**config.mk**
```make
export PLATFORM = ihp-sg13g2
export DESIGN_NAME = exu_mdu
export DESIGN_NICKNAME = d
export VERILOG_FILES = /design/src/rtl/exu_pkg.sv /design/src/rtl/exu_mdu_iter.sv /design/src/rtl/exu_mdu.sv
export SDC_FILE = /design/constraint.sdc
export NUM_CORES = 2
export LEC_CHECK = 0
export BUFFER_PORTS_ARGS = -buffer_cell sg13g2_buf_2
export CORE_ASPECT_RATIO = 0.8
export CORE_UTILIZATION = 35
export DETAILED_ROUTE_END_ITERATION = 16
export SLEW_MARGIN = 20
export SYNTH_ARGS = -nofsm -noshare
export SYNTH_HDL_FRONTEND = slang
export SYNTH_HIERARCHICAL = 1
export SYNTH_SLANG_ARGS = --single-unit
```
**constraint.sdc**
```tcl
create_clock -name clk -period 10.9 [get_ports clk]
set_clock_uncertainty 0.2 [all_clocks]
set_input_delay 2.18 -clock clk [delete_from_list [all_inputs] [get_ports clk]]
set_output_delay 2.18 -clock clk [all_outputs]
set_load 0.05 [all_outputs]
```
**src/rtl/exu_pkg.sv**
```systemverilog
`default_nettype none
// ============================================================================
// Module      : exu_pkg
// Description : Shared types and constants for the multiply/divide unit:
//               RV32M funct3 encodings, FSM state encoding, default width.
// Revision    : 1.0 - initial release
// ============================================================================
package exu_pkg;

    localparam int XLEN_DEFAULT = 32;

    // funct3 encodings of the RV32M operations
    typedef enum logic [2:0] {
        OP_MUL    = 3'd0,
        OP_MULH   = 3'd1,
        OP_MULHSU = 3'd2,
        OP_MULHU  = 3'd3,
        OP_DIV    = 3'd4,
        OP_DIVU   = 3'd5,
        OP_REM    = 3'd6,
        OP_REMU   = 3'd7
    } mdu_op_e;

    // Control FSM states
    typedef enum logic [1:0] {
        IDLE = 2'd0,
        CALC = 2'd1,
        DONE = 2'd2
    } mdu_state_e;

endpackage
`default_nettype wire

```
**src/rtl/exu_mdu_iter.sv**
```systemverilog
`default_nettype none
// ============================================================================
// Module      : exu_mdu_iter
// Description : Combinational single-step datapath shared by the iterative
//               operations: one restoring-divide step (MSB first) or one
//               shift-add multiply step (multiplier LSB first).
//               Divide : i_hi = partial remainder, i_lo = dividend/quotient.
//               Multiply: {i_hi, i_lo} = product accumulator, i_lo[0] is the
//               current multiplier bit, i_b = multiplicand.
// Revision    : 1.0 - initial release
// ============================================================================
module exu_mdu_iter
    import exu_pkg::*;
#(
    parameter int XLEN = XLEN_DEFAULT
) (
    input  logic            i_is_div,
    input  logic [XLEN:0]   i_hi,
    input  logic [XLEN-1:0] i_lo,
    input  logic [XLEN-1:0] i_b,
    output logic [XLEN:0]   o_hi,
    output logic [XLEN-1:0] o_lo
);

    logic [XLEN:0] w_shift;
    logic [XLEN:0] w_diff;
    logic [XLEN:0] w_sum;

    // One divide or multiply step selected by the operation class.
    always_comb begin
        // Divide: bring the next dividend bit into the remainder, trial subtract.
        w_shift = {i_hi[XLEN-1:0], i_lo[XLEN-1]};
        w_diff  = w_shift - {1'b0, i_b};
        // Multiply: conditionally add the multiplicand to the upper half.
        // The upper half is always below 2^XLEN, so the carry lands in bit XLEN.
        w_sum   = i_hi + (i_lo[0] ? {1'b0, i_b} : {(XLEN+1){1'b0}});
        if (i_is_div) begin
            // A borrow (negative difference) means the quotient bit is 0: restore.
            o_hi = w_diff[XLEN] ? w_shift : w_diff;
            o_lo = {i_lo[XLEN-2:0], ~w_diff[XLEN]};
        end else begin
            o_hi = {1'b0, w_sum[XLEN:1]};
            o_lo = {w_sum[0], i_lo[XLEN-1:1]};
        end
    end

endmodule
`default_nettype wire

```
**src/rtl/exu_mdu.sv**
```systemverilog
`default_nettype none
// ============================================================================
// Module      : exu_mdu
// Description : RV32M multiply/divide execution unit with valid/ready
//               handshakes. Operands are converted to magnitudes on accept,
//               the magnitude result is sign-corrected on entry to DONE.
//               Multiply is single-cycle (FAST_MUL=1) or iterative; divide is
//               always iterative, one quotient bit per cycle.
// Revision    : 1.0 - initial release
// ============================================================================
module exu_mdu
    import exu_pkg::*;
#(
    parameter int XLEN     = XLEN_DEFAULT,
    parameter int FAST_MUL = 1
) (
    input  logic            clk,
    input  logic            rst_n,
    input  logic            i_valid,
    output logic            o_ready,
    input  logic [2:0]      i_op,
    input  logic [XLEN-1:0] i_rs1,
    input  logic [XLEN-1:0] i_rs2,
    input  logic            i_rd_wen,
    input  logic [4:0]      i_rd_addr,
    input  logic            i_flush,
    output logic            o_valid,
    input  logic            i_ready,
    output logic [XLEN-1:0] o_result,
    output logic            o_rd_wen,
    output logic [4:0]      o_rd_addr
);

    localparam int                 c_CNT_W     = $clog2(XLEN);
    localparam logic [c_CNT_W-1:0] c_LAST_STEP = c_CNT_W'(XLEN - 1);
    localparam logic [XLEN-1:0]    c_INT_MIN   = {1'b1, {(XLEN-1){1'b0}}};

    mdu_state_e          r_state;
    logic [2:0]          r_op;
    logic                r_neg;
    logic [c_CNT_W-1:0]  r_cnt;
    logic [XLEN:0]       r_hi;
    logic [XLEN-1:0]     r_lo;
    logic [XLEN-1:0]     r_b;
    logic [XLEN-1:0]     r_result;
    logic                r_rd_wen;
    logic [4:0]          r_rd_addr;

    logic                w_a_signed;
    logic                w_b_signed;
    logic                w_a_neg;
    logic                w_b_neg;
    logic                w_neg_flag;
    logic                w_div_zero;
    logic                w_div_ovf;
    logic [XLEN-1:0]     w_mag_a;
    logic [XLEN-1:0]     w_mag_b;
    logic [XLEN-1:0]     w_special;
    logic [XLEN-1:0]     w_fast_res;
    logic [2*XLEN-1:0]   w_fast_prod;

    logic [XLEN:0]       w_next_hi;
    logic [XLEN-1:0]     w_next_lo;
    logic [2*XLEN-1:0]   w_prod;
    logic [2*XLEN-1:0]   w_prod_fix;
    logic [XLEN-1:0]     w_quo_fix;
    logic [XLEN-1:0]     w_rem_fix;
    logic [XLEN-1:0]     w_final;

    // Request decode: operand signedness, magnitudes, result sign, special cases.
    always_comb begin
        w_a_signed = (i_op == OP_MUL) || (i_op == OP_MULH) || (i_op == OP_MULHSU) ||
                     (i_op == OP_DIV) || (i_op == OP_REM);
        w_b_signed = (i_op == OP_MUL) || (i_op == OP_MULH) ||
                     (i_op == OP_DIV) || (i_op == OP_REM);
        w_a_neg    = w_a_signed && i_rs1[XLEN-1];
        w_b_neg    = w_b_signed && i_rs2[XLEN-1];
        w_mag_a    = w_a_neg ? -i_rs1 : i_rs1;
        w_mag_b    = w_b_neg ? -i_rs2 : i_rs2;
        // Remainder follows the dividend; everything else follows signA ^ signB.
        w_neg_flag = (i_op == OP_REM) ? w_a_neg : (w_a_neg ^ w_b_neg);
        w_div_zero = i_op[2] && (i_rs2 == '0);
        w_div_ovf  = ((i_op == OP_DIV) || (i_op == OP_REM)) &&
                     (i_rs1 == c_INT_MIN) && (i_rs2 == '1);
        // i_op[1] distinguishes REM/REMU from DIV/DIVU within the divide group.
        if (i_op[1]) begin
            w_special = w_div_zero ? i_rs1 : '0;
        end else begin
            w_special = w_div_zero ? '1 : i_rs1;
        end
        w_fast_res = (i_op == OP_MUL) ? w_fast_prod[XLEN-1:0] : w_fast_prod[2*XLEN-1:XLEN];
    end

    generate
        if (FAST_MUL != 0) begin : g_fast_mul
            logic [2*XLEN-1:0] w_prod_mag;
            assign w_prod_mag  = {{XLEN{1'b0}}, w_mag_a} * {{XLEN{1'b0}}, w_mag_b};
            assign w_fast_prod = w_neg_flag ? -w_prod_mag : w_prod_mag;
        end else begin : g_iter_mul
            assign w_fast_prod = '0;
        end
    endgenerate

    exu_mdu_iter #(
        .XLEN (XLEN)
    ) u_iter (
        .i_is_div (r_op[2]),
        .i_hi     (r_hi),
        .i_lo     (r_lo),
        .i_b      (r_b),
        .o_hi     (w_next_hi),
        .o_lo     (w_next_lo)
    );

    // Sign fix-up and result selection applied to the final iterative step.
    always_comb begin
        w_prod     = {w_next_hi[XLEN-1:0], w_next_lo};
        w_prod_fix = r_neg ? -w_prod : w_prod;
        w_quo_fix  = r_neg ? -w_next_lo : w_next_lo;
        w_rem_fix  = r_neg ? -w_next_hi[XLEN-1:0] : w_next_hi[XLEN-1:0];
        case (r_op)
            OP_MUL:                       w_final = w_prod_fix[XLEN-1:0];
            OP_MULH, OP_MULHSU, OP_MULHU: w_final = w_prod_fix[2*XLEN-1:XLEN];
            OP_DIV, OP_DIVU:              w_final = w_quo_fix;
            default:                      w_final = w_rem_fix;
        endcase
    end

    // Control FSM together with operand, step-counter and result registers.
    always_ff @(posedge clk) begin
        if (!rst_n) begin
            r_state   <= IDLE;
            r_op      <= '0;
            r_neg     <= 1'b0;
            r_cnt     <= '0;
            r_hi      <= '0;
            r_lo      <= '0;
            r_b       <= '0;
            r_result  <= '0;
            r_rd_wen  <= 1'b0;
            r_rd_addr <= '0;
        end else if (i_flush) begin
            r_state <= IDLE;
        end else begin
            case (r_state)
                IDLE: begin
                    if (i_valid) begin
                        r_op      <= i_op;
                        r_neg     <= w_neg_flag;
                        r_rd_wen  <= i_rd_wen;
                        r_rd_addr <= i_rd_addr;
                        r_cnt     <= '0;
                        r_hi      <= '0;
                        // Divide shifts the dividend out of r_lo; multiply
                        // consumes the multiplier from r_lo.
                        if (i_op[2]) begin
                            r_lo <= w_mag_a;
                            r_b  <= w_mag_b;
                        end else begin
                            r_lo <= w_mag_b;
                            r_b  <= w_mag_a;
                        end
                        if (w_div_zero || w_div_ovf) begin
                            r_result <= w_special;
                            r_state  <= DONE;
                        end else if (!i_op[2] && (FAST_MUL != 0)) begin
                            r_result <= w_fast_res;
                            r_state  <= DONE;
                        end else begin
                            r_state <= CALC;
                        end
                    end
                end
                CALC: begin
                    r_hi  <= w_next_hi;
                    r_lo  <= w_next_lo;
                    r_cnt <= r_cnt + c_CNT_W'(1);
                    if (r_cnt == c_LAST_STEP) begin
                        r_result <= w_final;
                        r_state  <= DONE;
                    end
                end
                DONE: begin
                    if (i_ready) begin
                        r_state <= IDLE;
                    end
                end
                default: r_state <= IDLE;
            endcase
        end
    end

    assign o_ready   = (r_state == IDLE);
    assign o_valid   = (r_state == DONE);
    assign o_result  = r_result;
    assign o_rd_wen  = r_rd_wen;
    assign o_rd_addr = r_rd_addr;

endmodule
`default_nettype wire

```
**ihp-sg13g2_excerpts/config.mk**
```make
# From ihp-sg13g2/config.mk (excerpt)
# A value set with ?= is a default, which the design's own settings replace.
export DONT_USE_CELLS += \
sg13g2_lgcp_1 \
sg13g2_sighold \
sg13g2_slgcp_1 \
sg13g2_dfrbp_2
export IO_PLACER_V ?= Metal2
export IO_PLACER_H ?= Metal3
export MIN_ROUTING_LAYER    ?= Metal2
export MAX_ROUTING_LAYER    ?= Metal5
```
**ihp-sg13g2_excerpts/tech.lef**
```lef
# From ihp-sg13g2/lef/sg13g2_tech.lef (excerpt)
LAYER Metal1
  TYPE ROUTING ;
  DIRECTION HORIZONTAL ;
  PITCH 0.42 ;
  WIDTH 0.16 ;
END Metal1
LAYER Metal2
  TYPE ROUTING ;
  DIRECTION VERTICAL ;
  PITCH 0.48 ;
  WIDTH 0.20 ;
END Metal2
LAYER Metal3
  TYPE ROUTING ;
  DIRECTION HORIZONTAL ;
  PITCH 0.42 ;
  WIDTH 0.20 ;
END Metal3
LAYER Metal4
  TYPE ROUTING ;
  DIRECTION VERTICAL ;
  PITCH 0.48 ;
  WIDTH 0.20 ;
END Metal4
LAYER Metal5
  TYPE ROUTING ;
  DIRECTION HORIZONTAL ;
  PITCH 0.42 ;
  WIDTH 0.20 ;
END Metal5
# From ihp-sg13g2/lef/sg13g2_stdcell.lef (excerpt)
SITE CoreSite
  CLASS CORE ;
  SIZE 0.48 BY 3.78 ;
END CoreSite
```
**ihp-sg13g2_excerpts/setRC.tcl**
```tcl
# From ihp-sg13g2/setRC.tcl (excerpt)
# Resistance in kohm and capacitance in pF, per um of wire. Final timing uses extracted values instead.
set_layer_rc -layer Metal2 -resistance 2.53519E-03 -capacitance 1.69121E-04
set_layer_rc -layer Metal3 -resistance 1.54329E-03 -capacitance 1.82832E-04
set_layer_rc -layer Metal4 -resistance 6.31424E-04 -capacitance 1.66454E-04
set_layer_rc -layer Metal5 -resistance 6.84051E-04 -capacitance 8.57431E-05
set_wire_rc -signal -resistance 2.07259E-03 -capacitance 1.73072E-04
set_wire_rc -clock -resistance 2.48603E-03 -capacitance 1.44812E-04
```
**ihp-sg13g2_excerpts/cells.lib**
```liberty
/* Excerpt of the cell library that the flow read, with its values unchanged. It holds, for a
   selection of cell families, the type with the most instances after synthesis. Some cells of the
   worst setup path after synthesis are included. Some of that path's arcs have their delay table,
   in full. Of an arc's conditions, only those that set its delay on the path are kept. Further
   tables are examples, with their first few index points only. Other cells, attributes and tables
   are omitted. */
/* ihp-sg13g2/lib/sg13g2_stdcell_typ_1p20V_25C.lib */
library (sg13g2_stdcell_typ_1p20V_25C) {
  delay_model : table_lookup;
  capacitive_load_unit (1,pf);
  leakage_power_unit : "1pW";
  time_unit : "1ns";
  voltage_unit : "1V";
  input_threshold_pct_fall : 50;
  input_threshold_pct_rise : 50;
  nom_temperature : 25;
  nom_voltage : 1.2;
  output_threshold_pct_fall : 50;
  output_threshold_pct_rise : 50;
  slew_lower_threshold_pct_fall : 20;
  slew_lower_threshold_pct_rise : 20;
  slew_upper_threshold_pct_fall : 80;
  slew_upper_threshold_pct_rise : 80;
  operating_conditions (sg13g2_stdcell_typ_1p20V_25C) {
    process : 1;
    temperature : 25;
    voltage : 1.2;
  }
  power_lut_template (POWER_7x7ds1) {
    variable_1 : input_transition_time;
    variable_2 : total_output_net_capacitance;
  }
  lu_table_template (TIMING_DELAY_7x7ds1) {
    variable_1 : input_net_transition;
    variable_2 : total_output_net_capacitance;
  }
  cell (sg13g2_a221oi_1) {
    area : 14.5152;
    pin (Y) {
      direction : "output";
      function : "!((A1*A2)+(B1*B2)+C1)";
      max_capacitance : 0.3;
      timing () {
        related_pin : "B2";
        timing_sense : negative_unate;
        timing_type : combinational;
        when : "(A1 * !A2 * B1 * !C1)";
        cell_rise (TIMING_DELAY_7x7ds1) {
          index_1 ("0.0186, 0.0966, 0.174, 0.3294, 0.6408, 1.263, 2.5074");
          index_2 ("0.001, 0.0234, 0.039, 0.0648, 0.108, 0.18, 0.3");
          values ( \
            "0.107336, 0.3069, 0.444153, 0.670791, 1.05023, 1.68157, 2.73412", \
            "0.136267, 0.33759, 0.475176, 0.70241, 1.08132, 1.71433, 2.76564", \
            "0.157489, 0.364341, 0.502094, 0.729024, 1.10886, 1.74051, 2.79396", \
            "0.190059, 0.415989, 0.55627, 0.784059, 1.16386, 1.79589, 2.8489", \
            "0.23475, 0.5061, 0.657984, 0.894278, 1.27707, 1.90975, 2.9628", \
            "0.292029, 0.639331, 0.81966, 1.08393, 1.48967, 2.13348, 3.18669", \
            "0.375875, 0.83052, 1.06028, 1.38107, 1.84952, 2.54799, 3.6347" \
          );
        }
      }
    }
    pin (A1) {
      direction : "input";
      capacitance : 0.00296655;
      rise_capacitance : 0.00294125;
      fall_capacitance : 0.00299185;
    }
    pin (A2) {
      direction : "input";
      capacitance : 0.00300247;
      rise_capacitance : 0.00305076;
      fall_capacitance : 0.00295419;
    }
    pin (B1) {
      direction : "input";
      capacitance : 0.00292453;
      rise_capacitance : 0.00291621;
      fall_capacitance : 0.00293285;
    }
    pin (B2) {
      direction : "input";
      capacitance : 0.00302059;
      rise_capacitance : 0.00308525;
      fall_capacitance : 0.00295594;
    }
    pin (C1) {
      direction : "input";
      capacitance : 0.0028559;
      rise_capacitance : 0.00293337;
      fall_capacitance : 0.00277843;
    }
  }
  cell (sg13g2_nand2_1) {
    area : 7.2576;
    cell_leakage_power : 81.2456;
    pin (Y) {
      direction : "output";
      function : "!(A*B)";
      max_capacitance : 0.3;
    }
    pin (A) {
      direction : "input";
      capacitance : 0.00288593;
      rise_capacitance : 0.00292764;
      fall_capacitance : 0.00284422;
    }
    pin (B) {
      direction : "input";
      capacitance : 0.00297812;
      rise_capacitance : 0.00309603;
      fall_capacitance : 0.0028602;
    }
  }
  cell (sg13g2_nor2_1) {
    area : 7.2576;
    cell_leakage_power : 82.9235;
    pin (Y) {
      direction : "output";
      function : "!(A+B)";
      max_capacitance : 0.3;
      internal_power () {
        related_pin : "B";
        rise_power (POWER_7x7ds1) {
          index_1 ("0.0186, 0.0966");
          index_2 ("0.001, 0.0234, 0.039");
          values ( \
            "0.00214703, 0.00254861, 0.00255102", \
            "0.00206685, 0.00230515, 0.00233929" \
          );
        }
      }
    }
    pin (A) {
      direction : "input";
      capacitance : 0.00304068;
      rise_capacitance : 0.00301218;
      fall_capacitance : 0.00306918;
    }
    pin (B) {
      direction : "input";
      capacitance : 0.00291906;
      rise_capacitance : 0.00299277;
      fall_capacitance : 0.00284534;
    }
  }
  cell (sg13g2_o21ai_1) {
    area : 9.072;
    cell_leakage_power : 126.64;
    pin (Y) {
      direction : "output";
      function : "!((A1+A2)*B1)";
      max_capacitance : 0.3;
      internal_power () {
        related_pin : "B1";
        rise_power (POWER_7x7ds1) {
          index_1 ("0.0186, 0.0966");
          index_2 ("0.001, 0.0234");
          values ( \
            "0.00172614, 0.00224959", \
            "0.00156982, 0.00200902" \
          );
        }
      }
    }
    pin (A1) {
      direction : "input";
      capacitance : 0.00337155;
      rise_capacitance : 0.00346418;
      fall_capacitance : 0.00327892;
    }
    pin (A2) {
      direction : "input";
      capacitance : 0.0033406;
      rise_capacitance : 0.00352754;
      fall_capacitance : 0.00315366;
    }
    pin (B1) {
      direction : "input";
      capacitance : 0.00320963;
      rise_capacitance : 0.00329962;
      fall_capacitance : 0.00311964;
    }
  }
  cell (sg13g2_xor2_1) {
    area : 14.5152;
    pin (X) {
      direction : "output";
      function : "(A^B)";
      max_capacitance : 0.3;
      timing () {
        related_pin : "B";
        timing_sense : positive_unate;
        timing_type : combinational;
        when : "!A";
        cell_fall (TIMING_DELAY_7x7ds1) {
          index_1 ("0.0186, 0.0966, 0.174, 0.3294, 0.6408, 1.263, 2.5074");
          index_2 ("0.001, 0.0234, 0.039, 0.0648, 0.108, 0.18, 0.3");
          values ( \
            "0.0809645, 0.141876, 0.177067, 0.234528, 0.330408, 0.490294, 0.756544", \
            "0.112178, 0.174534, 0.210026, 0.267472, 0.363279, 0.522967, 0.78912", \
            "0.133433, 0.197358, 0.233275, 0.290774, 0.386687, 0.546587, 0.812502", \
            "0.163567, 0.230612, 0.266597, 0.324382, 0.420676, 0.5805, 0.846538", \
            "0.203263, 0.277128, 0.313833, 0.37142, 0.467291, 0.6271, 0.893498", \
            "0.253888, 0.337879, 0.376417, 0.43392, 0.530161, 0.689753, 0.955462", \
            "0.313236, 0.417072, 0.460775, 0.52154, 0.618794, 0.779204, 1.04564" \
          );
        }
      }
    }
    pin (A) {
      direction : "input";
      capacitance : 0.00574527;
      rise_capacitance : 0.00581365;
      fall_capacitance : 0.00567688;
    }
    pin (B) {
      direction : "input";
      capacitance : 0.00513561;
      rise_capacitance : 0.00521677;
      fall_capacitance : 0.00505445;
    }
  }
}
```
Yosys cells after proc, flatten, opt, wreduce, memory -nomap -nowiden
Cells that the tools add are included. W data, S select, Z words.

Register bits: 146. Input bits: 78. Output and inout bits: 40. Word-level logic and storage cells: 102.

Add/subtract/negate cells: 9. $mul: 1. Eq/ne operators: 18. Mux-type cells: 35. Bitwise logic cells: 4. Reduce and logical (&&, ||, !) cells: 25.

Operators with widths (number): $mux W32 (17); $mux W64 (2); $neg A32 Y32 (4); $neg A64 Y64 (2); $pmux W32 S2 (2); $mux W33 (3); $pmux W32 S3 (1); $pmux W33 S2 (1); $eq A32 B32 Y1 const B (2); $mul A32 B32 Y64 (1); $add A33 B33 Y33 (1); $sub A33 B32 Y33 (1); $logic_not A32 Y1 (1); $eq A3 B3 Y1 const B (4); $mux W2 (5); $pmux W5 S2 (1); $eq A3 B2 Y1 const B (3); $reduce_and A3 Y1 (3); $logic_or A1 B1 Y1 (8); $eq A3 B1 Y1 const B (2); $logic_not A3 Y1 (2); $pmux W2 S3 (1); $add A5 B1 Y5 const B (1); $eq A5 B5 Y1 const B (1); 15 further kinds (23).

Longest topological paths before layout
Depth after elaboration: 15. Gate-level depth with buffers: 59. Depth with buffers taken out: 44.

Hierarchy
Netlist, hierarchy kept.

By module, submodules not included: exu_mdu (times used 1, cells each 13496, area an instance 140927.2 um2, seq. area each 7152.4 um2); exu_mdu_iter (times used 1, cells each 894, area an instance 9171.0 um2, seq. area each 0.0 um2).

Least setup slack after synthesis
OpenSTA, ideal clock, no wires.

Kind: input -> register. Start point: in i_rs1[1]. End point: reg r_result[30] (netlist: o_result[30]). Library setup time: 0.128 ns. Arrival: 8.098 ns. Data required time: 10.572 ns. Setup slack: 2.474 ns. Cell stages on the path: 52. Path buffers: 17. Cells stage by stage: buf_4 -> nor4_2 -> buf_8 -> buf_8 -> nand3_1 -> buf_2 -> a221oi_1 -> buf_4 -> buf_8 -> buf_8 -> buf_8 -> o21ai_1 -> a21o_1 -> a221oi_1 -> xnor2_1 -> xnor2_1 -> xnor2_1 -> xnor2_1 -> [16 not listed] -> or2_1 -> buf_8 -> xor2_1 -> nand3_1 -> buf_4 -> nor4_2 -> nand4_1 -> buf_4 -> or3_1 -> buf_4 -> nor4_2 -> buf_8 -> nand4_1 -> buf_4 -> nor4_2 -> nor2_2 -> xor2_1 -> o21ai_1.

Word-level cells in the longest chain between the ends: 10. Elaborated cells between the ends (all ways): 16. Classes of those cells: add/sub: 2; mul: 1; eq/ne: 2; mux: 7; reduce/logical: 4.

Ends and longest elaborated chain: start: declaration (RTL line exu_mdu.sv:22) `input logic [XLEN-1:0] i_rs1,`; $neg A32 Y32 (RTL line exu_mdu.sv:78) `w_mag_a = w_a_neg ? -i_rs1 : i_rs1;`; $mux W32 (RTL line exu_mdu.sv:78); $mul A32 B32 Y64 (RTL line exu_mdu.sv:97) `assign w_prod_mag = {{XLEN{1'b0}}, w_mag_a} * {{XLEN{1'b0}}, w_mag_b};`; $neg A64 Y64 (RTL line exu_mdu.sv:98) `assign w_fast_prod = w_neg_flag ? -w_prod_mag : w_prod_mag;`; $mux W64 (RTL line exu_mdu.sv:98); $mux W32 (RTL line exu_mdu.sv:91) `w_fast_res = (i_op == OP_MUL) ? w_fast_prod[XLEN-1:0] : w_fast_prod[2*XLEN-1:XLEN];`; $mux W32 (RTL line exu_mdu.sv:166) `end else if (!i_op[2] && (FAST_MUL != 0)) begin`; $mux W32 (RTL line exu_mdu.sv:163) `if (w_div_zero || w_div_ovf) begin`; $mux W32 (RTL line exu_mdu.sv:147) `if (i_valid) begin`; $pmux W32 S2 (RTL line exu_mdu.sv:145) `case (r_state)`; end signal: assignment (RTL line exu_mdu.sv:164) `r_result <= w_special;`; end signal: assignment (RTL line exu_mdu.sv:167) `r_result <= w_fast_res;`; end signal: assignment (RTL line exu_mdu.sv:179) `r_result <= w_final;`; end: declaration (RTL line exu_mdu.sv:45) `logic [XLEN-1:0] r_result;`.

Several ways; a longest one is shown, not always the timed one. The select of a mux whose other input is x is not followed. A chain may end at the register's enable or synchronous reset.

Final worst setup path
Start point: in i_op[2]. End point: reg r_result[22] (netlist: o_result[22]).

Word-level cells in the longest chain between the ends: 15. Elaborated cells between the ends (all ways): 35. Classes of those cells: add/sub: 1; mul: 1; eq/ne: 5; mux: 12; bitwise: 1; reduce/logical: 15.

Ends and longest elaborated chain: start: declaration (RTL line exu_mdu.sv:21) `input logic [2:0] i_op,`; $eq A3 B1 Y1 or $logic_not A3 Y1 (tied branches) (RTL line exu_mdu.sv:72, exu_mdu.sv:74, exu_mdu.sv:91); $logic_or A1 B1 Y1 (RTL line exu_mdu.sv:72, exu_mdu.sv:74); $logic_or A1 B1 Y1 (2 in series) (RTL line exu_mdu.sv:72) `w_a_signed = (i_op == OP_MUL) || (i_op == OP_MULH) || (i_op == OP_MULHSU) ||`; $logic_or A1 B1 Y1 (RTL line exu_mdu.sv:73) `(i_op == OP_DIV) || (i_op == OP_REM);`; $logic_and A1 B1 Y1 (RTL line exu_mdu.sv:76) `w_a_neg = w_a_signed && i_rs1[XLEN-1];`; $mux W32 (RTL line exu_mdu.sv:78); $mul A32 B32 Y64 (RTL line exu_mdu.sv:97); $neg A64 Y64 (RTL line exu_mdu.sv:98); $mux W64 (RTL line exu_mdu.sv:98); $mux W32 (RTL line exu_mdu.sv:91); $mux W32 (RTL line exu_mdu.sv:166); $mux W32 (RTL line exu_mdu.sv:163); $mux W32 (RTL line exu_mdu.sv:147); $pmux W32 S2 (RTL line exu_mdu.sv:145).

Several ways; a longest one is shown, not always the timed one. The select of a mux whose other input is x is not followed.

Cells and area after synthesis, for the excerpt's cell types
Cells by type: nor2_1 (number 1421, area 10313.0 um2); nand2_1 (number 1411, area 10240.5 um2); o21ai_1 (number 1401, area 12709.9 um2); xor2_1 (number 471, area 6836.7 um2); a221oi_1 (number 355, area 5152.9 um2); types not in the excerpt (35) (number 9331, area 104845.3 um2); total (number 14390, area 150098.2 um2).

Slew, load and delay along the worst setup path after synthesis
OpenSTA, ideal clock, no wires.

Kind: input -> register. Arrival at the input port: 2.1800 ns.

Arc by arc: buf_4 (arc A -> X, transitions fall -> fall, slew at the input 0.0000 ns, output load 0.0120 pF, cell delay 0.0611 ns, output arrival 2.2411 ns); nor4_2 (arc A -> Y, transitions fall -> rise, slew at the input 0.0238 ns, output load 0.0087 pF, cell delay 0.1592 ns, output arrival 2.4002 ns); buf_8 (arc A -> X, transitions rise -> rise, slew at the input 0.1351 ns, output load 0.0268 pF, cell delay 0.1163 ns, output arrival 2.5166 ns); buf_8 (arc A -> X, transitions rise -> rise, slew at the input 0.0322 ns, output load 0.0294 pF, cell delay 0.0736 ns, output arrival 2.5902 ns); nand3_1 (arc B -> Y, transitions rise -> fall, slew at the input 0.0287 ns, output load 0.0026 pF, cell delay 0.0663 ns, output arrival 2.6564 ns); buf_2 (arc A -> X, transitions fall -> fall, slew at the input 0.0553 ns, output load 0.0087 pF, cell delay 0.0886 ns, output arrival 2.7450 ns); a221oi_1 (arc B2 -> Y, transitions fall -> rise, slew at the input 0.0280 ns, output load 0.0039 pF, cell delay 0.1363 ns, output arrival 2.8813 ns); buf_4 (arc A -> X, transitions rise -> rise, slew at the input 0.1181 ns, output load 0.0194 pF, cell delay 0.1361 ns, output arrival 3.0175 ns); buf_8 (arc A -> X, transitions rise -> rise, slew at the input 0.0406 ns, output load 0.0344 pF, cell delay 0.0796 ns, output arrival 3.0971 ns); buf_8 (arc A -> X, transitions rise -> rise, slew at the input 0.0314 ns, output load 0.0436 pF, cell delay 0.0788 ns, output arrival 3.1759 ns); buf_8 (arc A -> X, transitions rise -> rise, slew at the input 0.0354 ns, output load 0.0310 pF, cell delay 0.0758 ns, output arrival 3.2517 ns); o21ai_1 (arc A1 -> Y, transitions rise -> fall, slew at the input 0.0296 ns, output load 0.0028 pF, cell delay 0.0577 ns, output arrival 3.3094 ns); [28 not listed]; nand4_1 (arc A -> Y, transitions rise -> fall, slew at the input 0.1363 ns, output load 0.0036 pF, cell delay 0.1148 ns, output arrival 6.9313 ns); buf_4 (arc A -> X, transitions fall -> fall, slew at the input 0.0945 ns, output load 0.0233 pF, cell delay 0.1145 ns, output arrival 7.0459 ns); or3_1 (arc A -> X, transitions fall -> fall, slew at the input 0.0349 ns, output load 0.0036 pF, cell delay 0.1471 ns, output arrival 7.1930 ns); buf_4 (arc A -> X, transitions fall -> fall, slew at the input 0.0361 ns, output load 0.0115 pF, cell delay 0.0782 ns, output arrival 7.2711 ns); nor4_2 (arc C -> Y, transitions fall -> rise, slew at the input 0.0246 ns, output load 0.0087 pF, cell delay 0.1396 ns, output arrival 7.4108 ns); buf_8 (arc A -> X, transitions rise -> rise, slew at the input 0.1463 ns, output load 0.0198 pF, cell delay 0.1170 ns, output arrival 7.5278 ns); nand4_1 (arc A -> Y, transitions rise -> fall, slew at the input 0.0295 ns, output load 0.0036 pF, cell delay 0.0812 ns, output arrival 7.6091 ns); buf_4 (arc A -> X, transitions fall -> fall, slew at the input 0.0838 ns, output load 0.0144 pF, cell delay 0.1032 ns, output arrival 7.7122 ns); nor4_2 (arc B -> Y, transitions fall -> rise, slew at the input 0.0283 ns, output load 0.0086 pF, cell delay 0.1552 ns, output arrival 7.8674 ns); nor2_2 (arc B -> Y, transitions rise -> fall, slew at the input 0.1429 ns, output load 0.0050 pF, cell delay 0.0551 ns, output arrival 7.9225 ns); xor2_1 (arc B -> X, transitions fall -> fall, slew at the input 0.0374 ns, output load 0.0033 pF, cell delay 0.0947 ns, output arrival 8.0172 ns); o21ai_1 (arc A1 -> Y, transitions fall -> rise, slew at the input 0.0498 ns, output load 0.0014 pF, cell delay 0.0811 ns, output arrival 8.0983 ns).

Arrival: 8.0983 ns. Data required time: 10.5720 ns. Setup slack: 2.4737 ns.

==> impl_results.md <==
* Final hold violation count at 0
* Routed wire length at 556 mm
* Layout cell share with drive strength beyond 1 at 0.0247
* Clock transition at the registers of the reported paths at 0.02 ns
* Initial DRC Count at 11,400
* Clock root cell: buf_16
* Fillers at 29,500
* Maximum clock path buffer count at 3
* Slew HR at 0.634
* TritonCTS clock tree: done
* H-tree levels at 5
* Vias in the first global route at 95,800
* Final setup fails at 0
* DR vias at 105,000
* Final antenna-violating net count at 0
* CP Launch Point: i_op[2]
* Uppermost layer routed: Metal5
* Row count at 154
* Post-synthesis cell type count at 40
* CTS hold repair buffers at 0
* Crit Reg-Reg Startpoint: r_b[0]$_SDFFE_PN0P_
* Worst-skew pair later-pin latency at 0.29 ns
* # Taps at 0
* Mapped Area at 0.150 mm^2
* Starting Density at 0.353
* Area Overhead vs Synth at -4.35%
* Metal3 WL at 262 mm
* TritonRoute pass-1 iters at 5
* First-pass GRT wire length at 768 mm
* Placeable Area at 0.426 mm^2
* Delay-heaviest family, CP: compound AO/OA/AOI/OAI gates
* Port Buffer Count at 117
* Post-Syn Instances at 14,400
* Failing checks: max-fanout violations
* CP startpoint kind: primary input
* Initial antenna violation count at 4
* Sink Count at 146
* Pre-CTS setup slack at -0.168 ns
* Max-cap violations at 0
* Max-fanout violation count at 1
* Vias/cell at 7.60
* All-Layer GR Usage at 0.142
* Drt drc at 0
* Worst reg2reg setup slack at 2.42 ns
* Die ar. at 0.476 mm^2
* Slew @ Worst Pin at 0.919 ns
* Final period utilization at 0.976
* R2R cell count at 44
* Max stage delay on crit path at 0.56 ns
* Layout Nets at 13,900
* Routed len/inst at 40.1 um
* Die Wd at 767 um
* Die height at 621 um
* CP Max Fanout at 8
* Syn_area_per_cell at 10.4 um^2
* WP data required at 10.86 ns
* Fin crit period at 10.63 ns
* Worst Path Buf+Inv at 9
* Hold path startpoint: o_result[5]$_SDFFE_PN0P_
* Post-DP HPWL at 480 mm
* Hold crit path type: reg -> reg
* Post-synthesis sequential area ratio at 0.0477
* Final Max Slew Viols at 0
* Wl on Metal2 at 180 mm
* Worst Setup End Kind: register
* Gpl congestion at 0.765
* Instance count on the critical path at 41
* Synth Register Bits at 146
* Max Clk Rate at 0.0940 GHz
* Top-Level Pins at 118
* Critical Path AT at 10.59 ns
* RSZ-0062 raised after global routing: no
* Metal4 wire len at 70.2 mm
* Status: finished with violations
* Setup CP Type: in -> reg
* Inserted Clock Buffers at 49
* Grt total ovfl at 0
* Slowest CP cell: a22oi_1
* Worst Setup Slack, final at 0.266 ns
* Yosys warns at 4
* Largest net degree at the start of global routing at 17
* Critical R2R Capture: o_result[31]$_SDFFE_PN0P_
* Worst Setup EP: o_result[22]$_SDFFE_PN0P_
[worst register-to-register path, delay by kind of cell (launching register included)]
kind             cells  stage delay [ns]
AO/OA/AOI/OAI       11             2.46
XOR/XNOR             2             0.47
flip-flops           1             0.31
multiplexers         1             0.27
AND/OR/NAND/NOR     30             4.63
[layout make-up]
| type | count | area, um^2 | area share |
|---|---|---|---|
| timing repair buffer | 1537 | 11700 | 0.0812 |
| tie | 146 | 1060 | 0.00738 |
| inverter | 248 | 1360 | 0.00944 |
| antenna | 1 | 5.44 | 0.0000379 |
| sequential | 146 | 7150 | 0.0498 |
| multi-input combinational | 11700 | 120000 | 0.836 |
| clock inverter | 14 | 76.2 | 0.000531 |
| clock buffer | 49 | 2220 | 0.0155 |
[per-layer routing]
layer   global-route usage  up-vias
Metal5              0.0343        -
Metal3               0.255     8574
Metal4              0.0232     1650
Metal1                   -    47700
Metal2               0.254    47500
[worst min path at each step]
stage	to	slack [ns]	depth (start not counted)
final	o_result[5]$_SDFFE_PN0P_	0.10	2
after global routing	o_result[5]$_SDFFE_PN0P_	0.11	2
after CTS	r_b[10]$_SDFFE_PN0P_	0.1	2
after detailed placement	r_b[10]$_SDFFE_PN0P_	0.09	2
after global placement	r_b[10]$_SDFFE_PN0P_	0.09	2
after floorplan	r_b[10]$_SDFFE_PN0P_	0.07	2
[placed cells by master, fill, tap and decap left out, drive strengths merged]
master / netlist / final
a21o: 477 / 477
a21oi: 1290 / 1290
a221oi: 355 / 355
a22oi: 524 / 524
and2: 321 / 321
and3: 126 / 126
and4: 80 / 80
antennanp: 0 / 1
buf: 2267 / 1586
dfrbpq: 146 / 146
inv: 248 / 262
mux2: 135 / 135
mux4: 1 / 1
nand2: 1423 / 1423
nand2b: 244 / 244
nand3: 621 / 621
nand3b: 57 / 57
nand4: 227 / 227
nor2: 1427 / 1427
nor2b: 174 / 174
nor3: 395 / 395
nor4: 155 / 155
o21ai: 1401 / 1401
or2: 267 / 267
or3: 171 / 171
or4: 57 / 57
tiehi: 1 / 146
xnor2: 1329 / 1329
xor2: 471 / 471
[metrics by stage]
| step | cells | hold slack (ns) | util | setup TNS (ns) | cell area [um^2] |
|---|---|---|---|---|---|
| finish | 13900 | 0.101 | 0.337 | 0 | 144000 |
| global route | 13900 | 0.111 | 0.337 | 0 | 144000 |
| CTS | 13800 | 0.0971 | 0.336 | 0 | 143000 |
| detailed placement | 13800 | 0.0912 | 0.331 | -1.14 | 141000 |
| global placement | 13800 | 0.0892 | 0.331 | -0.0485 | 141000 |
| floorplan | 14500 | 0.0712 | - | 0 | 151000 |
[registers in the layout, summed over array words and instances, names as in the netlist]
signal	count
o_rd_wen	1
r_neg	1
r_lo	32
r_state	2
r_hi	33
r_b	32
r_op	3
r_cnt	5
o_rd_addr	5
o_result	32
[cell families (layout without fill, tap and decap cells)]
group | count (synthesis) | count (layout) | share of synthesized area
simple gates | 5745 | 5745 | 0.333
other cells | 1 | 147 | 0.0000484
mux | 136 | 136 | 0.0166
buf+inv | 2515 | 1848 | 0.153
flops | 146 | 146 | 0.0477
compound gates | 4047 | 4047 | 0.276
xor+xnor | 1800 | 1800 | 0.174
[timing repair]
| item | 4_1_cts | 5_1_grt |
|---|---|---|
| resized for setup | 0 | 4 |
| endpoints found under the setup margin | 0 | 23 |
| setup buffers | 0 | 33 |
[Yosys cell counts (all sizes together)]
master | instances | area, um^2
a21o | 477 | 6060
a21oi | 1290 | 11800
a221oi | 355 | 5150
a22oi | 524 | 5680
and2 | 321 | 2910
and3 | 126 | 1600
and4 | 80 | 1160
buf | 2267 | 21600
dfrbpq | 146 | 7150
inv | 248 | 1360
mux2 | 135 | 2450
mux4 | 1 | 38.1
nand2 | 1423 | 10400
nand2b | 244 | 2210
nand3 | 621 | 5630
nand3b | 57 | 724
nand4 | 227 | 2470
nor2 | 1427 | 10400
nor2b | 174 | 1590
nor3 | 395 | 3660
nor4 | 155 | 1890
o21ai | 1401 | 12700
or2 | 267 | 2420
or3 | 171 | 2180
or4 | 57 | 827
tiehi | 1 | 7.26
xnor2 | 1329 | 19300
xor2 | 471 | 6840
Power is not shown: default switching activity piles up to over one toggle a cycle in this logic, so the estimate is an artifact.
